$ cat config.mk
export PLATFORM = asap7
export DESIGN_NAME = dec_4x16_fault2
export DESIGN_NICKNAME = d
export VERILOG_FILES = /design/src/rtl/dec_fault_pkg.sv /design/src/rtl/dec_3x8.sv /design/src/rtl/dec_4x16_fault2.sv
export SDC_FILE = /design/constraint.sdc
export NUM_CORES = 1
export LEC_CHECK = 0
export ABC_AREA = 1
export ABC_CLOCK_PERIOD_IN_PS = 120
export BUFFER_PORTS_ARGS = -buffer_cell BUFx4_ASAP7_75t_R
export CAP_MARGIN = 20
export CORE_MARGIN = 2
export CORE_UTILIZATION = 49
export CORNER = TC
export DETAILED_ROUTE_END_ITERATION = 8
export GPL_TIMING_DRIVEN = 0
export PLACE_DENSITY = 0.75
export SLEW_MARGIN = 40
export SYNTH_ARGS = -nofsm -noshare
export SYNTH_HDL_FRONTEND = slang
export SYNTH_SLANG_ARGS = --single-unit
$ cat constraint.sdc
# times in ps, capacitances in fF
create_clock -name clk -period 120 [get_ports clk]
set_clock_uncertainty 5 [all_clocks]
set_input_delay 6 -clock clk [delete_from_list [all_inputs] [get_ports clk]]
set_output_delay 6 -clock clk [all_outputs]
set_load 2 [all_outputs]
$ cat src/rtl/dec_fault_pkg.sv
// Shared widths and default fault configuration for the faulty 4-to-16 decoder.
package dec_fault_pkg;

   localparam int unsigned DEC_IN_W   = 4;
   localparam int unsigned DEC_OUT_W  = 16;
   localparam int unsigned HALF_W     = 8;
   localparam int unsigned HALF_SEL_W = 3;

   // Default injected fault: low-half line 2 stuck-at-0
   localparam int unsigned FAULT_LINE_DEF = 2;
   localparam logic        FAULT_VAL_DEF  = 1'b0;

endpackage : dec_fault_pkg

$ cat src/rtl/dec_3x8.sv
// Combinational 3-to-8 one-hot decoder with enable.
module dec_3x8
   import dec_fault_pkg::*;
(
   input  logic [HALF_SEL_W-1:0] a,
   input  logic                  en,
   output logic [HALF_W-1:0]     y
);

   // One-hot decode of a, gated by enable
   always_comb begin
      y = '0;
      if (en) begin
         y = HALF_W'(1) << a;
      end
   end

endmodule : dec_3x8

$ cat src/rtl/dec_4x16_fault2.sv
// Registered 4-to-16 decoder built from two 3-to-8 halves, with one low-half
// line stuck at FAULT_VAL. Define DEC_FAULT_DETECT_EN to add a golden decode
// path and the registered fault_det mismatch flag.
module dec_4x16_fault2
   import dec_fault_pkg::*;
#(
   parameter int unsigned FAULT_LINE = FAULT_LINE_DEF,
   parameter logic        FAULT_VAL  = FAULT_VAL_DEF
)(
   input  logic                 clk,
   input  logic                 rst,
   input  logic                 en,
   input  logic                 X,
   input  logic                 Y,
   input  logic                 Z,
   input  logic                 W,
`ifdef DEC_FAULT_DETECT_EN
   output logic                 fault_det,
`endif
   output logic [DEC_OUT_W-1:0] D
);

   logic [DEC_IN_W-1:0]  sel;
   logic                 en_lo;
   logic                 en_hi;
   logic [HALF_W-1:0]    lo;
   logic [HALF_W-1:0]    hi;
   logic [HALF_W-1:0]    lo_f;
   logic [DEC_OUT_W-1:0] d_d;
   logic [DEC_OUT_W-1:0] d_q;

   assign sel   = {X, Y, Z, W};
   assign en_lo = en & ~sel[DEC_IN_W-1];
   assign en_hi = en &  sel[DEC_IN_W-1];

   dec_3x8 u_dec_lo (
      .a  (sel[HALF_SEL_W-1:0]),
      .en (en_lo),
      .y  (lo)
   );

   dec_3x8 u_dec_hi (
      .a  (sel[HALF_SEL_W-1:0]),
      .en (en_hi),
      .y  (hi)
   );

   // Replace the faulty low-half line with its stuck value
   always_comb begin
      lo_f = lo;
      lo_f[HALF_SEL_W'(FAULT_LINE)] = FAULT_VAL;
      d_d  = {hi, lo_f};
   end

   // Output register stage
   always_ff @(posedge clk) begin
      if (rst) begin
         d_q <= '0;
      end else begin
         d_q <= d_d;
      end
   end

   assign D = d_q;

`ifdef DEC_FAULT_DETECT_EN
   logic [HALF_W-1:0]    lo_gold;
   logic [DEC_OUT_W-1:0] ideal;
   logic                 fault_det_d;
   logic                 fault_det_q;

   dec_3x8 u_dec_gold_lo (
      .a  (sel[HALF_SEL_W-1:0]),
      .en (en_lo),
      .y  (lo_gold)
   );

   // Golden code differs from the faulty one only in the low half
   always_comb begin
      ideal       = {hi, lo_gold};
      fault_det_d = |(ideal ^ d_d);
   end

   // Mismatch flag aligned with D
   always_ff @(posedge clk) begin
      if (rst) begin
         fault_det_q <= 1'b0;
      end else begin
         fault_det_q <= fault_det_d;
      end
   end

   assign fault_det = fault_det_q;
`endif

endmodule : dec_4x16_fault2

# Word-level counts from Yosys, hierarchy flattened
# Cells that the tools add are included.
[op_classes]
reduce_logical = 2
shifts = 1
bitwise = 5
[op_table]
columns = ["operator", "n"]
rows = [
  ["1-bit by 3-bit left shift with 8-bit output, first input constant", 1],
  ["2-bit OR reduction", 2],
  ["1-bit inverter", 3],
  ["1-bit bitwise AND", 2],
]
[totals]
output_inout_bits = 16
regBits = 16
in_bits = 7
wordCells = 11

# Longest topological paths before layout
# Gate-level depths: netlist of the first run.
[depth]
word_depth = 4
ltp_mapped = 4
ltp_nobuf = 3

# By module
# A second synthesis of the first run with hierarchy kept.
[unflattened]
hier_cells = 101
hier_area_um2 = 11.679
[modules_own_cells]
columns = ["mod", "cells_per_inst", "instances", "area_each_um2"]
rows = [
  ["dec_4x16_fault2", 67, 1, 8.325],
  ["dec_3x8", 17, 2, 1.677],
]

# Worst setup path before layout of the first run
# Ideal clock, no wire load.
[synth_path]
kind = "input port to flip-flop"
from = "input port W"
to = "register d_q[12] (netlist: D[12])"
path_stages = 4
t_arrival_ps = 62.8
required_time_ps = 93.9
setup_ps = 21.1
setup_slack_ps = 31.1
cell_sequence = "BUFx6f -> NOR2x2 -> NAND2x1 -> NOR2x1"
[synth_via]
elab_chain_len = 1
[synth_lines]
columns = ["element", "line_no", "rtl"]
rows = [
  ["from (decl)", "dec_4x16_fault2.sv:16", "input logic W,"],
  ["1-bit by 3-bit left shift with 8-bit output", "dec_3x8.sv:14", "y = HALF_W'(1) << a;"],
  ["to (signal assigned)", "dec_4x16_fault2.sv:58", "d_q <= '0;"],
  ["to (signal assigned)", "dec_4x16_fault2.sv:60", "d_q <= d_d;"],
  ["to (decl)", "dec_4x16_fault2.sv:30", "logic [DEC_OUT_W-1:0] d_q;"],
]
# No other way between the ends.
# A chain may end at the register's enable or synchronous reset.

# Worst setup path after layout of the first run
[layout_path]
from = "register d_q[10] (netlist: D[10])"
to = "output port D[10]"
[layout_lines]
columns = ["element", "line_no", "rtl"]
rows = [
  ["to (decl)", "dec_4x16_fault2.sv:20", "output logic [DEC_OUT_W-1:0] D"],
]
# No word-level cell between the ends.

==> metrics.md, run 1 <==
| Metric | Value |
|---|---|
| Final Non-Filler Cells | `about 120` |
| Tightest Pin Transition | `about 60 ps` |
| Final Cell Area | `13.2 um^2` |
| ANT cells | `0` |
| Initial DRC count | `17` |
| Hold path startpoint | `X` |
| Peak per-stage delay on the critical path | `53 ps` |
| # IOs | `23` |
| Die Wd | `8.37 um` |
| YS warnings | `1` |
| Core Footprint | `between 15 and 20 um^2` |
| Residual DRC | `0` |
| Pwr Total | `roughly 290 uW` |
| Library cells used by synthesis | `13` |
| Die ar. | `70.1 um^2` |
| Tmin final | `139 ps` |
| Worst-path cell chain | `INVx1, BUFx4f` |
| Cells after DPL | `between 100 and 150` |
| Vert. Die Dim | `around 8.4 um` |
| Worst slack, placed | `5.00 ps` |
| Delay-heaviest family, CP | `flip-flops` |
| Detailed Route WL | `~130 um` |
| Root buffer cell | `BUFx2` |
| Fin crit share | `115%` |
| Nets | `a little over 100` |
| Via count | `approximately 520` |
| PwrDens | `22300 nW/um^2` |
| Cells after Synth | `between 60 and 70` |
| Commonest non-fill, non-tap cells in the layout | `DFFHQNx1 (15), INVx1 (15), BUFx4f (15)` |
| Fin Hold WS | `between 4 and 5 ps` |
| Worst setup margin | `-18.6 ps` |
| FF+latch count, synth | `15` |
| Syn Nets | `73` |
| Clock transition at path regs | `roughly 28 ps` |
| Crit. End Element | `primary output` |
| FF+latch area | `around 4.4 um^2` |
| First-pass GRT wire length | `around 240 um` |
| CTS Buffer Depth | `2` |
| GRT Total Usage | `around 2.8%` |
| Worst VDD drop | `around 6.4 mV` |
| Hold EP | `D[1]` |
| Crit path launch type | `flop` |
| Final Setup Violations | `15` |
| Max reg flops | `15` |
| Area of the multi-input gates | `3.43 um^2` |
| CTS tree | `done` |
| Leakage dissipation | `12.4 nW` |
| DR WL/cell | `approximately 1.1 um` |
| Max-slew violation count | `0` |
| RSZ-0062 raised after global routing | `true` |
| Largest net degree at the start of global routing | `10` |
| Final ANT Viol Nets | `0` |
| Buf/Inv on CP | `2` |
| Sequential area share after synthesis | `approximately 47%` |
| Area Overhead vs Synth | `40.5%` |
| Placed Area | `12.1 um^2` |
| Post-layout util | `between 70% and 80%` |
| Num CTS Buffers | `3` |
| Vias per cell | `4.16` |
| Hold Vio Cnt, Final | `0` |
| Crit path DAT | `between 100 and 150 ps` |
| Routability congestion estimate | `between 0.5 and 0.6` |
| Mapped Avg Cell Area | `around 0.14 um^2` |
| Synthesized area | `9.36 um^2` |
| Post-CTS setup buffer count | `0` |
| TritonRoute pass-1 iters | `2` |
| Failing checks | `setup timing` |
| Starting Density | `54.2%` |
| Critical path fanouts, max | `1` |
| H-tree depth | `1` |
| Status | `finished, violations left` |
| Hold path cells | `4` |
| Worst slew margin | `roughly four fifths` |
| Required @ worst endpoint | `~110 ps` |
| FILL cells | `85` |
| Worst setup path class | `reg -> out` |
| Global route overflow | `0` |
| Slowest stage cell, crit path | `DFFHQNx1` |
| Port Buffer Count | `18` |
| Number of max-cap violations | `0` |
| Fmax | `roughly 7.2 GHz` |
| Setup total negative slack | `-256 ps` |
| # rows | `15` |
| Vias in the first global route | `just over 500` |
| Type of the most critical hold path | `in -> reg` |
| Final HPWL DP | `around 120 um` |
| Share of cells above drive strength 1 | `around 46%` |
| Clock sinks | `15` |
==> where the power goes <==
part           internal (mW)  switching [mW]
sequential             0.149        0.000383
clock                 0.0605          0.0465
combinational         0.0151          0.0220
==> logic make-up (layout without fill, tap and decap cells) <==
group,Yosys count,count (layout),synth area share (%)
buf+inv,24,52,16.2
simple gates,26,26,36.6
other cells,1,1,0.467
flops,15,15,46.7
==> cell type report <==
class	instances	share of cell area [%]
Sequential cell	15	33.3
Multi-Input combinational cell	26	26.1
Timing Repair Buffer	24	19.0
Inverter	20	7.65
Tap cell	30	6.65
Buffer	4	3.88
Clock buffer	4	3.22
Tie cell	1	0.333
==> synthesized netlist by cell type (all sizes together) <==
master | n | area (um^2)
NAND2 | 2 | 0.175
TIELO | 1 | 0.0437
BUF | 4 | 0.510
NAND3 | 8 | 1.68
DFFHQN | 15 | 4.37
NOR2 | 16 | 1.57
INV | 20 | 1.01
==> metal layers <==
metal / GRT usage, % / wire length (um) / share of wire, %
M6: 0 / 0 / 0
M7: 0 / 0 / 0
M3: 5.51 / 65 / 49
M5: 2.23 / 13 / 9.7
M4: 0.893 / 12 / 9.0
M2: 4.88 / 43 / 32
==> repair_timing <==
action                                  4_1_cts  5_1_grt
resized for setup                            15        0
hold buffers                                  6        0
hold endpoints to repair                     15        0
endpoints found under the setup margin       15       15
==> how the worst max path moves through the flow <==
stage,from,to,cells after the start
after floorplan,W,D[12],4
after global placement,rst,D[11],4
after detailed placement,rst,D[11],4
after CTS,D[10],D[10],2
after global routing,D[11],D[11],2
final,D[10],D[10],2
==> tightest hold or removal path, cell delays in order <==
cell,delay (ps)
BUFx4,22
INVx2,8
NAND3x2,20
NOR2x2,12
No activity file was read; power rests on OpenSTA's default activity.
==> inputs of run 2 (changes only) <==
--- a/config.mk
+++ b/config.mk
@@ -8,12 +8,12 @@
 export ABC_AREA = 1
 export ABC_CLOCK_PERIOD_IN_PS = 120
-export BUFFER_PORTS_ARGS = -buffer_cell BUFx4_ASAP7_75t_R
 export CAP_MARGIN = 20
-export CORE_MARGIN = 2
-export CORE_UTILIZATION = 49
+export CORE_AREA = 2 2 6.1 6.3
 export CORNER = TC
 export DETAILED_ROUTE_END_ITERATION = 8
+export DIE_AREA = 0 0 8.1 8.3
+export DONT_BUFFER_PORTS = 1
 export GPL_TIMING_DRIVEN = 0
-export PLACE_DENSITY = 0.75
+export PLACE_DENSITY = 0.73
 export SLEW_MARGIN = 40
 export SYNTH_ARGS = -nofsm -noshare
--- a/constraint.sdc
+++ b/constraint.sdc
@@ -4,3 +4,3 @@
 set_input_delay 6 -clock clk [delete_from_list [all_inputs] [get_ports clk]]
 set_output_delay 6 -clock clk [all_outputs]
-set_load 2 [all_outputs]
+set_load 5 [all_outputs]
==> metrics.md, run 2 (synthesis gave the netlist of run 1 again) <==
| Metric | Value |
|---|---|
| Detailed Route WL | `~140 um` |
| Final Setup Violations | `15` |
| Die ar. | `roughly 67 um^2` |
| Failing checks | `setup timing` |
| Max reg flops | `15` |
| Worst VDD drop | `~5.8 mV` |
| Vias in the first global route | `between 500 and 600` |
| Crit path launch type | `flop` |
| GRT Total Usage | `2.72%` |
| Final ANT Viol Nets | `0` |
| Post-CTS setup buffer count | `0` |
| Num CTS Buffers | `3` |
| Routability congestion estimate | `0.484` |
| Number of max-cap violations | `0` |
| Crit path DAT | `around 120 ps` |
| Worst-path cell chain | `INVx2` |
| FILL cells | `around 90` |
| CTS Buffer Depth | `2` |
| RSZ-0062 raised after global routing | `true` |
| Setup total negative slack | `-161 ps` |
| Share of cells above drive strength 1 | `between 50% and 60%` |
| Status | `finished, violations left` |
| Hold path startpoint | `Y` |
| Starting Density | `~58%` |
| Crit path from | `D[1]` |
| Largest net degree at the start of global routing | `10` |
| Residual DRC | `0` |
| Worst setup margin | `-12.3 ps` |
| Clock transition at path regs | `~28 ps` |
| Final HPWL DP | `between 100 and 150 um` |
| Tightest Pin Transition | `between 50 and 60 ps` |
| Initial DRC count | `8` |
| PwrDens | `approximately 25000 nW/um^2` |
| Via count | `484` |
| Buf/Inv on CP | `1` |
| Leakage dissipation | `between 9 and 10 nW` |
| Worst setup path class | `reg -> out` |
| Area Overhead vs Synth | `26.3%` |
| H-tree depth | `1` |
| Critical path fanouts, max | `1` |
| # rows | `15` |
| CTS tree | `done` |
| Crit. End Element | `primary output` |
| Max-slew violation count | `0` |
| Type of the most critical hold path | `in -> reg` |
| Worst slew margin | `81.5%` |
| Die Wd | `8.10 um` |
| Delay-heaviest family, CP | `flip-flops` |
| Port Buffer Count | `0` |
| Vias per cell | `between 4 and 5` |
| First-pass GRT wire length | `~230 um` |
| DR WL/cell | `~1.2 um` |
| ANT cells | `0` |
| Fmax | `approximately 7.6 GHz` |
| Vert. Die Dim | `8.30 um` |
| Clock sinks | `15` |
| Tmin final | `about 130 ps` |
| # IOs | `23` |
| Hold Vio Cnt, Final | `0` |
| Peak per-stage delay on the critical path | `roughly 57 ps` |
| Pwr Total | `roughly 290 uW` |
| Root buffer cell | `BUFx2` |
| Nets | `between 90 and 100` |
| Commonest non-fill, non-tap cells in the layout | `INVx2 (17), BUFx2 (17), DFFHQNx1 (15)` |
| Fin crit share | `110%` |
| TritonRoute pass-1 iters | `2` |
| Core Footprint | `between 15 and 20 um^2` |
| Required @ worst endpoint | `about 110 ps` |
| Slowest stage cell, crit path | `DFFHQNx1` |
| Global route overflow | `0` |
run 2: final timing paths:
check | end | slack [ps] | cells after the start
setup / recovery | D[1] | -12 | 1
hold / removal | D[10] | 2 | 5
run 2: through the flow:
stage | hold slack (ps) | utilization, % | worst slack (ps) | area (um^2) | std cells
final | 1.81 | 73.1 | -12.3 | 11.8 | 113
after global routing | 0.726 | 73.1 | -17.9 | 11.8 | 113
after CTS | 1.64 | 73.1 | -13.3 | 11.8 | 113
after detailed placement | 27.1 | 63.2 | 27.7 | 10.2 | 96
after global placement | 26.6 | 63.2 | 28.1 | 10.2 | 96
after floorplan | 21.9 | - | 31.1 | 9.36 | 66
run 2: routing by layer:
metal | share of wire [%] | wire length [um] | track usage [%] | up-vias
M7 | 0 | 0 | 0 | -
M6 | 0 | 0 | 0 | 0
M5 | 5.8 | 8 | 1.43 | 0
M4 | 14 | 19 | 2.16 | 13
M3 | 44 | 60 | 5.20 | 30
M2 | 34 | 47 | 4.63 | 231
M1 | - | - | - | 210
run 2: power by group:
group          internal, mW  switching, mW
sequential            0.149       0.000714
clock                0.0605         0.0464
combinational        0.0127         0.0240
run 2: cell type report:
type | count | area [um^2] | area share, %
clock buffer | 4 | 0.423 | 3.58
buffer | 4 | 0.510 | 4.32
tie | 1 | 0.0437 | 0.370
sequential | 15 | 4.37 | 37.0
multi-input combinational | 26 | 3.43 | 29.0
tap | 30 | 0.875 | 7.40
timing repair buffer | 13 | 0.948 | 8.01
inverter | 20 | 1.22 | 10.4
run 2: timing repair:
item,CTS,global route
hold endpoints to repair,15,0
resized for setup,15,0
hold buffers,13,0
endpoints found under the setup margin,15,15
==> inputs of run 3 (changes only) <==
ABC_CLOCK_PERIOD_IN_PS = 130   (was 120)
CORE_AREA = default   (was 2 2 6.1 6.3)
CORE_MARGIN = 2   (was default)
CORE_UTILIZATION = 40   (was default)
DIE_AREA = default   (was 0 0 8.1 8.3)
PLACE_DENSITY = 0.55   (was 0.73)
clock period = 130 ps   (was 120 ps; I/O delays follow)
==> metrics.md, run 3 (synthesis gave the netlist of run 1 again) <==
| Metric | Value |
|---|---|
| Status | `finished, violations left` |
| Failing checks | `setup timing` |
| Critical path fanouts, max | `1` |
| Worst VDD drop | `6.24 mV` |
| Number of max-cap violations | `0` |
| Detailed Route WL | `roughly 140 um` |
| Hold EP | `D[10]` |
| Peak per-stage delay on the critical path | `roughly 56 ps` |
| Starting Density | `between 40 and 50%` |
| Max-slew violation count | `0` |
| Fmax | `7.67 GHz` |
| # rows | `17` |
| Commonest non-fill, non-tap cells in the layout | `INVx2 (17), BUFx2 (17), DFFHQNx1 (15)` |
| Num CTS Buffers | `3` |
| Delay-heaviest family, CP | `flip-flops` |
| # IOs | `23` |
| CTS Buffer Depth | `2` |
| Global route overflow | `0` |
| Pwr Total | `~240 uW` |
| Nets | `90` |
| Worst setup path class | `reg -> out` |
| Core Footprint | `between 20 and 25 um^2` |
| First-pass GRT wire length | `222 um` |
| CTS tree | `done` |
| Routability congestion estimate | `approximately 0.47` |
| Final Setup Violations | `5` |
| Fin crit share | `100%` |
| Hold path startpoint | `Y` |
| Clock transition at path regs | `26 ps` |
| Initial DRC count | `5` |
| M2 Usage GRT | `roughly 4.2%` |
| DR WL/cell | `approximately 1.2 um` |
| Hold path cells | `5` |
| M3 Wirelength | `57 um` |
| Post-CTS setup buffer count | `0` |
| Final ANT Viol Nets | `0` |
| Crit path launch type | `flop` |
| Residual DRC | `0` |
| Leakage dissipation | `approximately 9.1 nW` |
| Grt M3 use | `4.03%` |
| GRT Max-Usage Layer | `M2` |
| GRT Total Usage | `under 10%` |
| Vert. Die Dim | `8.84 um` |
| M4 wire len | `14 um` |
| Final HPWL DP | `approximately 110 um` |
| Worst slew margin | `approximately 81%` |
| Root buffer cell | `BUFx2` |
| Tightest Pin Transition | `59.9 ps` |
| Crit. End Element | `primary output` |
| Worst slack, placed | `37.1 ps` |
| Worst setup margin | `-0.370 ps` |
| Vias per cell | `a little under 4` |
| Port Buffer Count | `0` |
| Wl on M2 | `52 um` |
| Slowest stage cell, crit path | `DFFHQNx1` |
| Required @ worst endpoint | `119 ps` |
| Vias in the first global route | `between 400 and 500` |
| TritonRoute pass-1 iters | `2` |
| Crit path DAT | `119 ps` |
| Die Wd | `roughly 8.8 um` |
| Max reg flops | `15` |
| Share of cells above drive strength 1 | `between 50% and 60%` |
| Type of the most critical hold path | `in -> reg` |
| PwrDens | `slightly above 20000 nW/um^2` |
| Die ar. | `78.1 um^2` |
| Hold Vio Cnt, Final | `0` |
| Worst-path cell chain | `INVx2` |
| Via count | `~460` |
| M4 GRT Util | `under 10%` |
| Largest net degree at the start of global routing | `9` |
| Clock sinks | `15` |
| Area Overhead vs Synth | `25.4%` |
| ANT cells | `0` |
| Tmin final | `130 ps` |
| Buf/Inv on CP | `1` |
| H-tree depth | `1` |
| RSZ-0062 raised after global routing | `true` |
run 3: timing repair:
action / in CTS / in global routing
hold buffers: 12 / 0
hold endpoints to repair: 15 / 0
endpoints found under the setup margin: 15 / 15
gates resized for setup: 15 / 0
pin swaps: 0 / 0
run 3: power by group:
part	total (mW)	leakage (nW)	switching (mW)	internal, mW
Sequential	0.138	3.29	0.000653	0.138
Clock	0.0712	0.273	0.0399	0.0313
Combinational	0.0338	5.57	0.0221	0.0117
Total	0.243	9.13	0.0626	0.180
run 3: final cells by class:
class                      count  area [um^2]
tie                            1       0.0437
clock buffer                   4        0.292
tap                           34        0.991
sequential                    15         4.37
multi-input combinational     26         3.43
timing repair buffer          12        0.875
inverter                      20         1.22
fill                         129         10.1
buffer                         4        0.510
run 3: routing by layer:
layer | vias to the layer above | part of all wire (%)
M7 | - | 0
M6 | 0 | 0
M5 | 0 | 8.1
M4 | 12 | 10
M3 | 28 | 42
M2 | 207 | 38
M1 | 208 | -
run 3: how the worst max path moves through the flow:
stage / start / to / slack, ps / cells after the start
after floorplan: W / D[12] / 41 / 4
after global placement: Z / D[12] / 37 / 4
after detailed placement: Y / D[3] / 37 / 4
after CTS: D[10] / D[10] / -2 / 1
after global routing: D[12] / D[12] / -7 / 1
final: D[12] / D[12] / -0.4 / 1
run 3: metrics by stage:
step	std cells	hold WS (ps)	utilization (%)	TNS [ps]	area [um^2]
6_report	116	4.66	53.8	-0.818	11.7
4_1_cts	116	3.71	53.8	-20.7	11.7
5_1_grt	116	5.15	53.8	-73.8	11.7
3_5_place_dp	100	28.4	47.5	0	10.4
3_3_place_gp	100	28.1	47.5	0	10.4
2_1_floorplan	66	22.4	-	0	9.36
